## src/rtl/i2c_reg_ram_arbiter.sv

```systemverilog
// i2c_reg_ram_arbiter: sequences every access to one single-port config RAM
// between the I2C register slave (pulsed writes, always-valid prefetched read
// word) and a local fabric port (req/ack).
// Optional build macro: I2C_REG_ARB_WRPROT_EN. When it is defined, pending I2C
// writes at or above WRPROT_BASE are dropped and flagged.
//
// Local handshake: the requester raises locReq with locWr/locAddr/locWrData
// stable and holds them until it sees locAck. locAck is a single-cycle pulse.
// locRdData is valid with that pulse and holds until the next local read.
// The arbiter ignores locReq while locAck is high, so a request that is
// still asserted in the ack cycle is not served a second time.
module i2c_reg_ram_arbiter #(
  parameter int ADDR_SIZE_P = 2,
  parameter int DATA_SIZE_P = 2,
  parameter int RAM_ADDR_W  = 8,
  parameter int WRPROT_BASE = 2**RAM_ADDR_W - 16
) (
  input  logic                       clk,
  input  logic                       sRst,
  input  logic [ADDR_SIZE_P*8-1:0]   i2cAddr,
  input  logic                       i2cWrEn,
  input  logic [DATA_SIZE_P*8-1:0]   i2cWrData,
  input  logic                       i2cRdEn,
  output logic [DATA_SIZE_P*8-1:0]   i2cRdData,
  input  logic                       locReq,
  input  logic                       locWr,
  input  logic [RAM_ADDR_W-1:0]      locAddr,
  input  logic [DATA_SIZE_P*8-1:0]   locWrData,
  output logic                       locAck,
  output logic [DATA_SIZE_P*8-1:0]   locRdData,
  output logic                       ramEn,
  output logic                       ramWe,
  output logic [RAM_ADDR_W-1:0]      ramAddr,
  output logic [DATA_SIZE_P*8-1:0]   ramWrData,
  input  logic [DATA_SIZE_P*8-1:0]   ramRdData,
  input  logic                       clrFlags,
  output logic                       i2cOverrun,
  output logic                       i2cWrBlocked
);

  localparam int IW = ADDR_SIZE_P * 8;
  localparam int DW = DATA_SIZE_P * 8;
  localparam int AW = RAM_ADDR_W;

  localparam logic [2:0] S_IDLE       = 3'd0;
  localparam logic [2:0] S_I2C_WR     = 3'd1;
  localparam logic [2:0] S_I2C_FETCH  = 3'd2;
  localparam logic [2:0] S_FETCH_WAIT = 3'd3;
  localparam logic [2:0] S_LOC_WR     = 3'd4;
  localparam logic [2:0] S_LOC_RD     = 3'd5;
  localparam logic [2:0] S_LOC_WAIT   = 3'd6;

  logic [2:0]    state_q, state_d;
  logic          wr_pend_q, wr_pend_d;
  logic [AW-1:0] pend_addr_q, pend_addr_d;
  logic [DW-1:0] pend_data_q, pend_data_d;
  logic          wr_en_prev_q, wr_en_prev_d;
  logic          fetch_valid_q, fetch_valid_d;
  logic [AW-1:0] fetch_addr_q, fetch_addr_d;
  logic [DW-1:0] i2c_rd_data_q, i2c_rd_data_d;
  logic [DW-1:0] loc_rd_data_q, loc_rd_data_d;
  logic          loc_ack_q, loc_ack_d;
  logic          ram_en_q, ram_en_d;
  logic          ram_we_q, ram_we_d;
  logic [AW-1:0] ram_addr_q, ram_addr_d;
  logic [DW-1:0] ram_wr_data_q, ram_wr_data_d;
  logic          overrun_q, overrun_d;
  logic          blocked_q, blocked_d;

  logic [AW-1:0] i2c_addr_lo;
  logic          stale;
  logic          wr_prot;
  logic          wr_clr;
  logic          blocked_set;
  logic          overrun_set;

  assign i2c_addr_lo = i2cAddr[AW-1:0];
  assign stale       = !fetch_valid_q || (i2c_addr_lo != fetch_addr_q);

`ifdef I2C_REG_ARB_WRPROT_EN
  localparam logic [AW-1:0] WP_BASE = AW'(WRPROT_BASE);
  assign wr_prot = (pend_addr_q >= WP_BASE);
`else
  // Without protection the blocked flag can never set and reduces to 0.
  assign wr_prot = 1'b0;
`endif

  // The read-done pulse and the address bits above the RAM width carry no function here.
  logic unused_ok;
  assign unused_ok = ^{i2cRdEn, i2cAddr[IW-1:AW], AW'(WRPROT_BASE)};

  // Next-state, RAM command and write-latch logic.
  always_comb begin
    state_d       = state_q;
    wr_pend_d     = wr_pend_q;
    pend_addr_d   = pend_addr_q;
    pend_data_d   = pend_data_q;
    wr_en_prev_d  = i2cWrEn;
    fetch_valid_d = fetch_valid_q;
    fetch_addr_d  = fetch_addr_q;
    i2c_rd_data_d = i2c_rd_data_q;
    loc_rd_data_d = loc_rd_data_q;
    loc_ack_d     = 1'b0;
    ram_en_d      = 1'b0;
    ram_we_d      = 1'b0;
    ram_addr_d    = ram_addr_q;
    ram_wr_data_d = ram_wr_data_q;
    wr_clr        = 1'b0;
    blocked_set   = 1'b0;

    case (state_q)
      S_IDLE: begin
        if (wr_pend_q) begin
          if (wr_prot) begin
            wr_clr      = 1'b1;
            blocked_set = 1'b1;
          end else begin
            state_d       = S_I2C_WR;
            ram_en_d      = 1'b1;
            ram_we_d      = 1'b1;
            ram_addr_d    = pend_addr_q;
            ram_wr_data_d = pend_data_q;
          end
        end else if (stale) begin
          state_d       = S_I2C_FETCH;
          ram_en_d      = 1'b1;
          ram_addr_d    = i2c_addr_lo;
          fetch_addr_d  = i2c_addr_lo;
          fetch_valid_d = 1'b0;
        end else if (locReq && !loc_ack_q && !i2cWrEn) begin
          // A write being captured this cycle outranks a local request that
          // arrives with it; it becomes wrPend and is granted next cycle.
          state_d       = locWr ? S_LOC_WR : S_LOC_RD;
          ram_en_d      = 1'b1;
          ram_we_d      = locWr;
          ram_addr_d    = locAddr;
          ram_wr_data_d = locWrData;
        end
      end
      S_I2C_WR: begin
        // A capture during the grant cycle replaced the slot after its old
        // contents were issued, so that newer write must stay pending.
        wr_clr = !wr_en_prev_q;
        if (ram_addr_q == fetch_addr_q) fetch_valid_d = 1'b0;
        state_d = S_IDLE;
      end
      S_I2C_FETCH: begin
        state_d = S_FETCH_WAIT;
      end
      S_FETCH_WAIT: begin
        i2c_rd_data_d = ramRdData;
        fetch_valid_d = !((wr_pend_q && (pend_addr_q == fetch_addr_q)) ||
                          (i2cWrEn && (i2c_addr_lo == fetch_addr_q)));
        state_d       = S_IDLE;
      end
      S_LOC_WR: begin
        if (ram_addr_q == fetch_addr_q) fetch_valid_d = 1'b0;
        loc_ack_d = 1'b1;
        state_d   = S_IDLE;
      end
      S_LOC_RD: begin
        state_d = S_LOC_WAIT;
      end
      S_LOC_WAIT: begin
        loc_rd_data_d = ramRdData;
        loc_ack_d     = 1'b1;
        state_d       = S_IDLE;
      end
      default: state_d = S_IDLE;
    endcase

    // Capture wins over any clear of the pending slot in the same cycle.
    if (i2cWrEn) begin
      pend_addr_d = i2c_addr_lo;
      pend_data_d = i2cWrData;
      wr_pend_d   = 1'b1;
    end else if (wr_clr) begin
      wr_pend_d = 1'b0;
    end

    overrun_set = i2cWrEn && wr_pend_q;
    overrun_d   = overrun_set ? 1'b1 : (clrFlags ? 1'b0 : overrun_q);
    blocked_d   = blocked_set ? 1'b1 : (clrFlags ? 1'b0 : blocked_q);
  end

  // State and output registers with synchronous reset.
  always_ff @(posedge clk) begin
    if (sRst) begin
      state_q       <= S_IDLE;
      wr_pend_q     <= 1'b0;
      pend_addr_q   <= '0;
      pend_data_q   <= '0;
      wr_en_prev_q  <= 1'b0;
      fetch_valid_q <= 1'b0;
      fetch_addr_q  <= '0;
      i2c_rd_data_q <= '0;
      loc_rd_data_q <= '0;
      loc_ack_q     <= 1'b0;
      ram_en_q      <= 1'b0;
      ram_we_q      <= 1'b0;
      ram_addr_q    <= '0;
      ram_wr_data_q <= '0;
      overrun_q     <= 1'b0;
      blocked_q     <= 1'b0;
    end else begin
      state_q       <= state_d;
      wr_pend_q     <= wr_pend_d;
      pend_addr_q   <= pend_addr_d;
      pend_data_q   <= pend_data_d;
      wr_en_prev_q  <= wr_en_prev_d;
      fetch_valid_q <= fetch_valid_d;
      fetch_addr_q  <= fetch_addr_d;
      i2c_rd_data_q <= i2c_rd_data_d;
      loc_rd_data_q <= loc_rd_data_d;
      loc_ack_q     <= loc_ack_d;
      ram_en_q      <= ram_en_d;
      ram_we_q      <= ram_we_d;
      ram_addr_q    <= ram_addr_d;
      ram_wr_data_q <= ram_wr_data_d;
      overrun_q     <= overrun_d;
      blocked_q     <= blocked_d;
    end
  end

  assign i2cRdData    = i2c_rd_data_q;
  assign locRdData    = loc_rd_data_q;
  assign locAck       = loc_ack_q;
  assign ramEn        = ram_en_q;
  assign ramWe        = ram_we_q;
  assign ramAddr      = ram_addr_q;
  assign ramWrData    = ram_wr_data_q;
  assign i2cOverrun   = overrun_q;
  assign i2cWrBlocked = blocked_q;

endmodule
```

## config.mk

```make
export PLATFORM = asap7
export DESIGN_NAME = i2c_reg_ram_arbiter
export DESIGN_NICKNAME = d
export VERILOG_FILES = /design/src/rtl/i2c_reg_ram_arbiter.sv
export SDC_FILE = /design/constraint.sdc
export NUM_CORES = 1
export LEC_CHECK = 0
export BUFFER_PORTS_ARGS = -buffer_cell BUFx2_ASAP7_75t_R
export CELL_PAD_IN_SITES_DETAIL_PLACEMENT = 1
export CELL_PAD_IN_SITES_GLOBAL_PLACEMENT = 1
export CORE_MARGIN = 1.2
export CORE_UTILIZATION = 45
export CORNER = TC
export CTS_CLUSTER_SIZE = 25
export DETAILED_ROUTE_END_ITERATION = 6
export PLACE_DENSITY = 0.87
export SETUP_SLACK_MARGIN = 20.0
export SLEW_MARGIN = 20
export SYNTH_ARGS = -nofsm -noshare
export SYNTH_HDL_FRONTEND = slang
export SYNTH_SLANG_ARGS = --single-unit
```

## constraint.sdc

```tcl
# times in ps, capacitances in fF
create_clock -name clk -period 450 [get_ports clk]
set_input_delay 67.5 -clock clk [delete_from_list [all_inputs] [get_ports clk]]
set_output_delay 67.5 -clock clk [all_outputs]
set_load 10 [all_outputs]
```

==> results of run 1 <==
-- final cells by class --
type / instances / share of cell area [%]
repair buffers: 134 / 12.1
tie cells: 1 / 0.0537
inverters: 78 / 4.25
clock inverters: 1 / 0.0896
well taps: 90 / 3.22
clock buffers: 15 / 1.93
multi-input cells: 306 / 43.3
flip-flops and latches: 98 / 35.1
-- registers in the layout, indices dropped and copies added, names as in the netlist --
signal and flops:
i2cRdData 16, locRdData 16, pend_data_q 16, ramWrData 16
fetch_addr_q 8, pend_addr_q 8, ramAddr 8, state_q 3
fetch_valid_q 1, i2cOverrun 1, locAck 1, ramEn 1
ramWe 1, wr_en_prev_q 1, wr_pend_q 1
-- cell usage after synthesis, types with 4 or more instances --
library cell	number	area, µm²
DFFHQNx1_ASAP7_75t_R	98	28.6
AND3x1_ASAP7_75t_R	4	0.350
INVx1_ASAP7_75t_R	78	3.41
OA211x2_ASAP7_75t_R	81	9.45
BUFx2_ASAP7_75t_R	37	2.70
OR3x1_ASAP7_75t_R	6	0.525
NAND2x1_ASAP7_75t_R	83	7.26
XNOR2x1_ASAP7_75t_R	8	1.40
OR4x1_ASAP7_75t_R	5	0.510
AO211x2_ASAP7_75t_R	8	1.87
AO32x1_ASAP7_75t_R	9	1.05
AND4x1_ASAP7_75t_R	13	1.33
AO21x1_ASAP7_75t_R	9	0.787
AO221x1_ASAP7_75t_R	16	2.33
XOR2x2_ASAP7_75t_R	16	2.57
XNOR2x2_ASAP7_75t_R	7	1.12
OR2x2_ASAP7_75t_R	18	1.57
OA21x2_ASAP7_75t_R	6	0.612
-- worst max-delay path by stage --
stage / start / depth (start not counted) / to
2_1_floorplan: fetch_addr_q[2] / 6 / ramWrData[10]
3_3_place_gp: i2cAddr[1] / 6 / ramWrData[11]
3_5_place_dp: i2cAddr[2] / 6 / ramWrData[11]
4_1_cts: fetch_addr_q[2] / 5 / ramWrData[5]
5_1_grt: fetch_addr_q[2] / 5 / ramWrData[14]
6_report: fetch_addr_q[2] / 5 / ramWrData[5]
-- power breakdown --
| group | internal, µW | leakage (µW) | switching (µW) |
|---|---|---|---|
| combinational | 75.1 | 0.0447 | 97.4 |
| sequential | 282 | 0.0219 | 17.4 |
| clock | 60.9 | 0.00194 | 82.7 |
| total | 418 | 0.0686 | 198 |
-- worst register-to-register path, stage delays in order, from the launching register on --
cell	delay (ps)
DFFHQNx1_ASAP7_75t_R	77
XNOR2x1_ASAP7_75t_R	32
OR4x1_ASAP7_75t_R	49
OR4x2_ASAP7_75t_R	73
AOI21x1_ASAP7_75t_R	62
OA211x2_ASAP7_75t_R	45
-- routing by layer --
layer / track usage (%) / share of wire, %
M7: 0 / 0
M6: 0 / 0
M5: 3.46 / 4.9
M4: 2.55 / 9.8
M3: 16.3 / 46
M2: 19.6 / 40
-- kinds of logic (layout without fill, tap and decap cells) --
kind of cell / Yosys count / count (layout) / synth area share [%]
simple gates: 139 / 139 / 18.5
buf+inv: 117 / 228 / 9.04
other cells: 1 / 1 / 0.0623
compound gates: 136 / 136 / 24.5
flops: 98 / 98 / 40.7
xor+xnor: 31 / 31 / 7.25
-- through the flow --
stage | setup slack, ps | cells
2_1_floorplan | 140 | 522
3_3_place_gp | 89.2 | 707
3_5_place_dp | 85.0 | 707
4_1_cts | 98.5 | 723
5_1_grt | 85.2 | 723
6_report | 100 | 723
==> metrics.csv, run 1 <==
stage;metric;value;unit
synthesis;synth_fp_nets;601;
clock_tree;clkTransAtPathRegs;29;ps
sta;final.period_utilization;77.7;%
critical_path;critPathSlowestCell;DFFHQNx1_ASAP7_75t_R;
synthesis;synth_sequential_area_ratio;40.7;%
critical_path;critPathCaptureType;register;
critical_path;max_stage_delay;77;ps
run;timing.max_cap.violations;0;
clock_tree;cts_root_buf;BUFx4_ASAP7_75t_R;
floorplan;core;151;µm²
layout;final_design_area_no_fill;81.4;µm²
placement;routabilityCongestion;0.555;
clock_tree;post-cts-setup-buffers;0;
floorplan;standard_cell_row_count;45;
sta;max_slew.worst_pin.slew;215;ps
power_and_ir_drop;power_per_cell_area;7570;nW/µm²
critical_path;reg2reg_from;fetch_addr_q[2];
critical_path;worstRegToRegCells;5;
clock_tree;cts_hold_buffers;0;
critical_path;cp_num_buf_inv;0;
grt;maximum_number_of_pins_on_one_net_before_global_route_repair;58;
route;m4_length;155;µm
critical_path;path_class;reg2reg;
sta;setup-tns-final;0;ps
clock_tree;cts_max_level;3;
sta;timing.hold.ws;24.2;ps
power_and_ir_drop;vdd_drop_max;1.64;mV
grt;grt_first_pass_wirelength;2.48;mm
route;final_antenna_net_count;0;
hold_path;worstHoldStart;sRst;
grt;via_count_of_the_first_global_routing_pass;4918;
floorplan;die_w;14.9;µm
status;run_status;completed;
power_and_ir_drop;cell_leakage_power;0.0686;µW
route;detailedRoute.firstPassIterationCount;4;
critical_path;crit_path_max_fanout;18;
synthesis;most_instantiated_flip_flop_cell_in_the_synthesis_netlist;DFFHQNx1_ASAP7_75t_R;
synthesis;postSynthRegisterBits;98;
critical_path;critical_path_startpoint_category;register;
route;routed-via-count;5081;
clock_tree;clock_sinks;98;
placement;buffer_ports.inserted;129;
critical_path;worst_ep_arrival_time;403;ps
floorplan;pin_count;140;
route;wl_m3;723;µm
layout;final_net_count;707;
synthesis;synth.cell_area;70.2;µm²
sta;worst_slew_margin_rel;32.8;%
power_and_ir_drop;finalPower;616;µW
layout;utilization;53.9;%
floorplan;floorplan.die_area;222;µm²
sta;final_max_slew_viol_count;0;
layout;layout.cells.most_common_list;BUFx2_ASAP7_75t_R (132), DFFHQNx1_ASAP7_75t_R (98), NAND2x1_ASAP7_75t_R (83);
sta;fin_crit;350;ps
critical_path;timing.reg2reg.setup_slack;100;ps
layout;area_growth;16.0;%
route;drt-total-wl;1.58;mm
synthesis;syn_area_per_cell;0.134;µm²
sta;clock_skew;4.45;ps
clock_tree;cts_resized;0;
layout;drive_above_1_share;46.8;%
sta;final-setup-viol-count;0;
synthesis;post_synth_num_cell_types;33;
synthesis;yosysWarningCount;1;
grt;grt_overflow;0;
synthesis;async_reset_ff_share;0;%
clock_tree;cts_buffers;9;
sta;grt_setup_unrepaired;no;
critical_path;r2r-end;ramWrData[5];
critical_path;worstPathRequired;503;ps
layout;multi_input_comb_area;35.2;µm²
critical_path;timing.critical_path.max_delay_family;simple AND/OR/NAND/NOR gates;
hold_path;min-delay-path-class;in2reg;
hold_path;min_path_cells;2;
layout;area_taken_by_flip_flops_and_latches;28.6;µm²
sta;hold_violations;0;
route;drtIter0Drc;128;
layout;filler_cell_count;1035;
placement;dpl.hpwl;1.18;mm
sta;clock.fmax;2860;MHz
route;drc_violations_left;0;
placement;placedInstanceArea;79.8;µm²
grt;globalRouteTotalUtil;8.59;%
route;detail_route.vias_per_cell;7.03;
floorplan;vertical_die_dimension;14.9;µm
clock_tree;maximum_buffer_depth_of_the_clock_tree;2;
critical_path;worst_path_cell_trace;XNOR2x1 > OR4x1 > OR4x2 > AOI21x1 > OA211x2;
clock_tree;clk_latency;67;ps
layout;antennaDiodeCount;0;
layout;layout.cells.most_common;BUFx2_ASAP7_75t_R;
clock_tree;cts_tree;built;
route;wl_per_cell;2.19;µm
synthesis;syn_inst;522;
floorplan;floorplan.initialDensity;46.5;%
route;wl_m2;625;µm
hold_path;whs_endpoint;state_q[2];
Note: power is estimated with default switching activity, not from simulation.
==> run 2, diff against run 1 <==
- CORE_UTILIZATION: 45 -> 38
- PLACE_DENSITY: 0.87 -> 0.79
- clock period: 450 -> 320 ps (I/O delays scaled with it)
==> metrics.csv, run 2 (synthesis gave the netlist of run 1 again) <==
stage;metric;value;unit
clock_tree;clock_sinks;98;
floorplan;die_w;16.0;µm
route;detail_route.vias_per_cell;6.91;
route;top_signal_layer_used;M5;
critical_path;reg2reg_from;fetch_addr_q[3];
route;wl_per_cell;2.22;µm
sta;final_max_slew_viol_count;0;
floorplan;floorplan.die_area;256;µm²
critical_path;worstPathRequired;374;ps
clock_tree;cts_max_level;3;
layout;final_net_count;735;
route;final_antenna_net_count;0;
sta;setup-tns-final;0;ps
grt;globalRouteTotalUtil;7.85;%
floorplan;pin_count;140;
clock_tree;clkTransAtPathRegs;28;ps
placement;routabilityCongestion;0.573;
critical_path;path_class;reg2reg;
floorplan;floorplan.initialDensity;39.3;%
route;wl_m3;790;µm
grt;grt_overflow;0;
placement;numPlacedInstances;733;
critical_path;critPathSlowestCell;DFFHQNx1_ASAP7_75t_R;
layout;fin_cells;759;
sta;worst_slew_margin_rel;65.9;%
layout;layout.cells.most_common;BUFx2_ASAP7_75t_R;
route;routed-via-count;5241;
floorplan;core;179;µm²
status;run_status;completed;
clock_tree;clk_latency;66;ps
power_and_ir_drop;vdd_drop_max;2.62;mV
sta;final.period_utilization;92.7;%
sta;clock_skew;5.01;ps
grt;grt_first_pass_wirelength;2.61;mm
route;wl_m2;675;µm
placement;dpl.hpwl;1.26;mm
placement;buffer_ports.inserted;129;
hold_path;min-delay-path-class;in2reg;
floorplan;vertical_die_dimension;16.0;µm
sta;fin_crit;297;ps
sta;max_slew.worst_pin.slew;109;ps
critical_path;timing.reg2reg.setup_slack;23;ps
route;m4_length;134;µm
power_and_ir_drop;cell_leakage_power;0.0740;µW
layout;final_design_area_no_fill;84.7;µm²
critical_path;crit_path_max_fanout;8;
power_and_ir_drop;share_seq_of_total_power;46.4;%
critical_path;max_stage_delay;64;ps
clock_tree;maximum_buffer_depth_of_the_clock_tree;2;
sta;final-setup-viol-count;0;
power_and_ir_drop;power.switching;283;µW
clock_tree;cts_buffers;9;
power_and_ir_drop;power_per_cell_area;10600;nW/µm²
route;detailedRoute.firstPassIterationCount;4;
route;drtIter0Drc;170;
power_and_ir_drop;share_comb_of_total_power;29.6;%
layout;drive_above_1_share;49.2;%
clock_tree;cts_root_buf;BUFx4_ASAP7_75t_R;
clock_tree;cts_tree;built;
layout;antennaDiodeCount;0;
sta;hold_violations;0;
critical_path;critical_path.startpoint;fetch_addr_q[3];
layout;multi_input_comb_area;35.2;µm²
layout;layout.cells.most_common_list;BUFx2_ASAP7_75t_R (131), DFFHQNx1_ASAP7_75t_R (98), NAND2x1_ASAP7_75t_R (83);
sta;clock.fmax;3370;MHz
floorplan;standard_cell_row_count;49;
sta;grt_setup_unrepaired;no;
route;drc_violations_left;0;
grt;via_count_of_the_first_global_routing_pass;5023;
critical_path;critical_path_startpoint_category;register;
power_and_ir_drop;clock_power_share;24.1;%
route;drt-total-wl;1.69;mm
layout;area_growth;20.7;%
critical_path;worst_ep_arrival_time;351;ps
critical_path;critPathCaptureType;register;
clock_tree;cts_hold_buffers;0;
run;timing.max_cap.violations;0;
placement;placedInstanceArea;81.8;µm²
power_and_ir_drop;power_report.internal_total;617;µW
layout;area_taken_by_flip_flops_and_latches;28.6;µm²
critical_path;worst_path_cell_trace;BUFx3 > XOR2x2 > AND4x1 > AND5x2 > OA21x2 > AO32x1;
power_and_ir_drop;switching_share;31.5;%
layout;filler_cell_count;1183;
grt;maximum_number_of_pins_on_one_net_before_global_route_repair;51;
hold_path;worstHoldStart;sRst;
power_and_ir_drop;finalPower;900;µW
run 2: cell types whose count changed in the layout (fill, tap and decap cells not counted):
cell / previous run / this run
BUFx3_ASAP7_75t_R: 5 / 26
BUFx6f_ASAP7_75t_R: 0 / 7
AND4x1_ASAP7_75t_R: 13 / 12
AND4x2_ASAP7_75t_R: 0 / 1
BUFx10_ASAP7_75t_R: 1 / 2
BUFx2_ASAP7_75t_R: 132 / 131
BUFx4f_ASAP7_75t_R: 2 / 3
INVx3_ASAP7_75t_R: 1 / 0
run 2: cell type report:
cell class / count / share of cell area [%]
clock buffers: 16 / 2.15
inverters: 78 / 4.08
multi-input cells: 306 / 41.6
flip-flops and latches: 98 / 33.7
well taps: 98 / 3.37
tie cells: 1 / 0.0517
repair buffers: 162 / 15.0
run 2: routing by layer:
layer  vias to the layer above  track usage (%)
M7                           -                0
M6                           0                0
M5                           0             3.02
M4                          85             2.23
M3                         305             15.4
M2                        2810             17.5
M1                        2041                -
run 2: worst max-delay path: cells and delay by family, from the launching register on:
| family | cells | cell delay (ps) |
|---|---|---|
| buf+inv | 1 | 28 |
| flops | 1 | 64 |
| simple gates | 2 | 85 |
| compound gates | 2 | 71 |
| xor+xnor | 1 | 33 |
run 2: timing repair:
action	in CTS	in global routing
setup buffers	5	5
pin swaps	0	2
gates resized for setup	0	4
endpoints found under the hold margin	0	0
setup endpoints to repair	18	23
run 2: path summary, 6_finish.rpt:
| check | endpoint | cells past startpoint |
|---|---|---|
| max | ramAddr[2] | 6 |
| min | wr_pend_q | 2 |
| max reg2reg | ramAddr[2] | 6 |
| min reg2reg | i2cOverrun | 2 |
run 2: power by group through the flow:
stage / sequential [µW] / clock [µW] / combinational [µW]
after floorplan: 434 / 0 / 196
after global placement: 433 / 0 / 254
after detailed placement: 433 / 0 / 257
after CTS: 417 / 219 / 262
after global routing: 419 / 230 / 275
final: 417 / 217 / 266
run 2: through the flow:
| stage | hold WS, ps | setup slack (ps) | util (%) |
|---|---|---|---|
| final | 4.93 | 23.3 | 47.4 |
| after global routing | 0.288 | 17.5 | 47.4 |
| after CTS | 2.06 | 20.0 | 47.1 |
| after detailed placement | 70.4 | 6.05 | 45.8 |
| after global placement | 69.4 | 7.20 | 45.8 |
| after floorplan | 55.0 | 11.8 | - |
==> run 3, diff against run 2 <==
- PLACE_DENSITY: 0.79 -> 0.75
==> metrics.csv, run 3 (synthesis gave the netlist of run 1 again) <==
stage;metric;value;unit
clock_tree;maximum_buffer_depth_of_the_clock_tree;2;
critical_path;worst_path_cell_trace;XNOR2x1 > OR4x1 > OR4x2 > BUFx6f > AO221x1 > OA211x2;
route;final_antenna_net_count;0;
route;routed-via-count;5240;
critical_path;worst_ep_arrival_time;359;ps
sta;final.period_utilization;93.1;%
grt;maximum_number_of_pins_on_one_net_before_global_route_repair;51;
clock_tree;clock_sinks;98;
sta;setup-tns-final;0;ps
floorplan;core;179;µm²
grt;globalRouteTotalUtil;7.86;%
grt;grt_first_pass_wirelength;2.62;mm
sta;fin_crit;298;ps
sta;clock_skew;5.64;ps
clock_tree;cts_buffers;9;
floorplan;standard_cell_row_count;49;
route;drtIter0Drc;155;
sta;timing.hold.ws;6.52;ps
sta;final-setup-viol-count;0;
clock_tree;cts_root_buf;BUFx4_ASAP7_75t_R;
placement;routabilityCongestion;0.570;
critical_path;worstPathRequired;381;ps
placement;dpl.hpwl;1.25;mm
floorplan;pin_count;140;
floorplan;floorplan.die_area;256;µm²
power_and_ir_drop;finalPower;904;µW
critical_path;crit_path_max_fanout;17;
critical_path;path_class;reg2reg;
critical_path;critical_path_startpoint_category;register;
clock_tree;clk_latency;67;ps
power_and_ir_drop;power_per_cell_area;10700;nW/µm²
route;wl_per_cell;2.20;µm
critical_path;critPathSlowestCell;DFFHQNx1_ASAP7_75t_R;
sta;clock.fmax;3360;MHz
sta;worst_slew_margin_rel;64.4;%
layout;utilization;47.4;%
grt;via_count_of_the_first_global_routing_pass;5072;
sta;grt_setup_unrepaired;yes;
layout;area_growth;20.7;%
floorplan;vertical_die_dimension;16.0;µm
route;detail_route.vias_per_cell;6.89;
route;drt-total-wl;1.67;mm
clock_tree;clkTransAtPathRegs;31;ps
layout;antennaDiodeCount;0;
placement;buffer_ports.inserted;129;
route;detailedRoute.firstPassIterationCount;4;
critical_path;max_stage_delay;64;ps
status;run_status;completed;
sta;final_max_slew_viol_count;0;
power_and_ir_drop;vdd_drop_max;2.48;mV
clock_tree;cts_max_level;3;
layout;fin_cells;760;
sta;max_slew.worst_pin.slew;114;ps
placement;numPlacedInstances;734;
hold_path;min-delay-path-class;in2reg;
grt;grt_overflow;0;
layout;final_net_count;736;
run;timing.max_cap.violations;0;
floorplan;floorplan.initialDensity;39.3;%
critical_path;critPathCaptureType;register;
clock_tree;cts_tree;built;
sta;hold_violations;0;
layout;layout.cells.most_common_list;BUFx2_ASAP7_75t_R (130), DFFHQNx1_ASAP7_75t_R (98), NAND2x1_ASAP7_75t_R (83);
layout;layout.cells.most_common;BUFx2_ASAP7_75t_R;
power_and_ir_drop;cell_leakage_power;0.0741;µW
route;drc_violations_left;0;
floorplan;die_w;16.0;µm
layout;drive_above_1_share;49.2;%
[run 3: cell type report]
type                            instances  area, µm²
Fill cell                            1181       93.9
Multi-Input combinational cell        306       35.2
Sequential cell                        98       28.6
Timing Repair Buffer                  163       12.7
Inverter                               78       3.46
Tap cell                               98       2.86
Clock buffer                           14       1.72
Clock inverter                          2      0.175
Tie cell                                1     0.0437
[run 3: through the flow]
step | area [µm²] | worst slack, ps
floorplan | 70.2 | 11.8
global placement | 81.8 | 8.15
detailed placement | 81.8 | 7.12
CTS | 84.2 | 20.0
global route | 84.7 | 16.9
finish | 84.7 | 22.0
[run 3: critical path: cells and delay by family, from the launching register on]
kind / cells / cell delay, ps
XOR/XNOR: 1 / 27
buffers and inverters: 1 / 26
flip-flops: 1 / 64
AND/OR/NAND/NOR: 2 / 102
AO/OA/AOI/OAI: 2 / 71
[run 3: final timing paths]
check                   from           end  slack, ps  depth (start not counted)
max reg2reg  fetch_addr_q[6]  ramWrData[8]         22                          6
min reg2reg       i2cOverrun    i2cOverrun         70                          2
min                     sRst    state_q[2]          7                          2
max          fetch_addr_q[6]  ramWrData[8]         22                          6
[run 3: metal layers]
metal | GRT usage [%] | wire [µm]
M2 | 17.7 | 666
M3 | 15.1 | 789
M4 | 2.43 | 135
M5 | 3.12 | 79
M6 | 0 | 0
M7 | 0 | 0
[run 3: where the power goes]
part           total [µW]  switching (µW)  internal [µW]  leakage, µW
sequential            417            20.2            397       0.0219
combinational         264             145            119       0.0497
clock                 222             120            102      0.00240
total                 904             286            618       0.0741
[run 3: repair_timing]
action,4_1_cts,5_1_grt
hold buffers,0,0
endpoints found under the setup margin,19,18
pin swaps,1,8
resized for setup,2,2
setup buffers,5,5
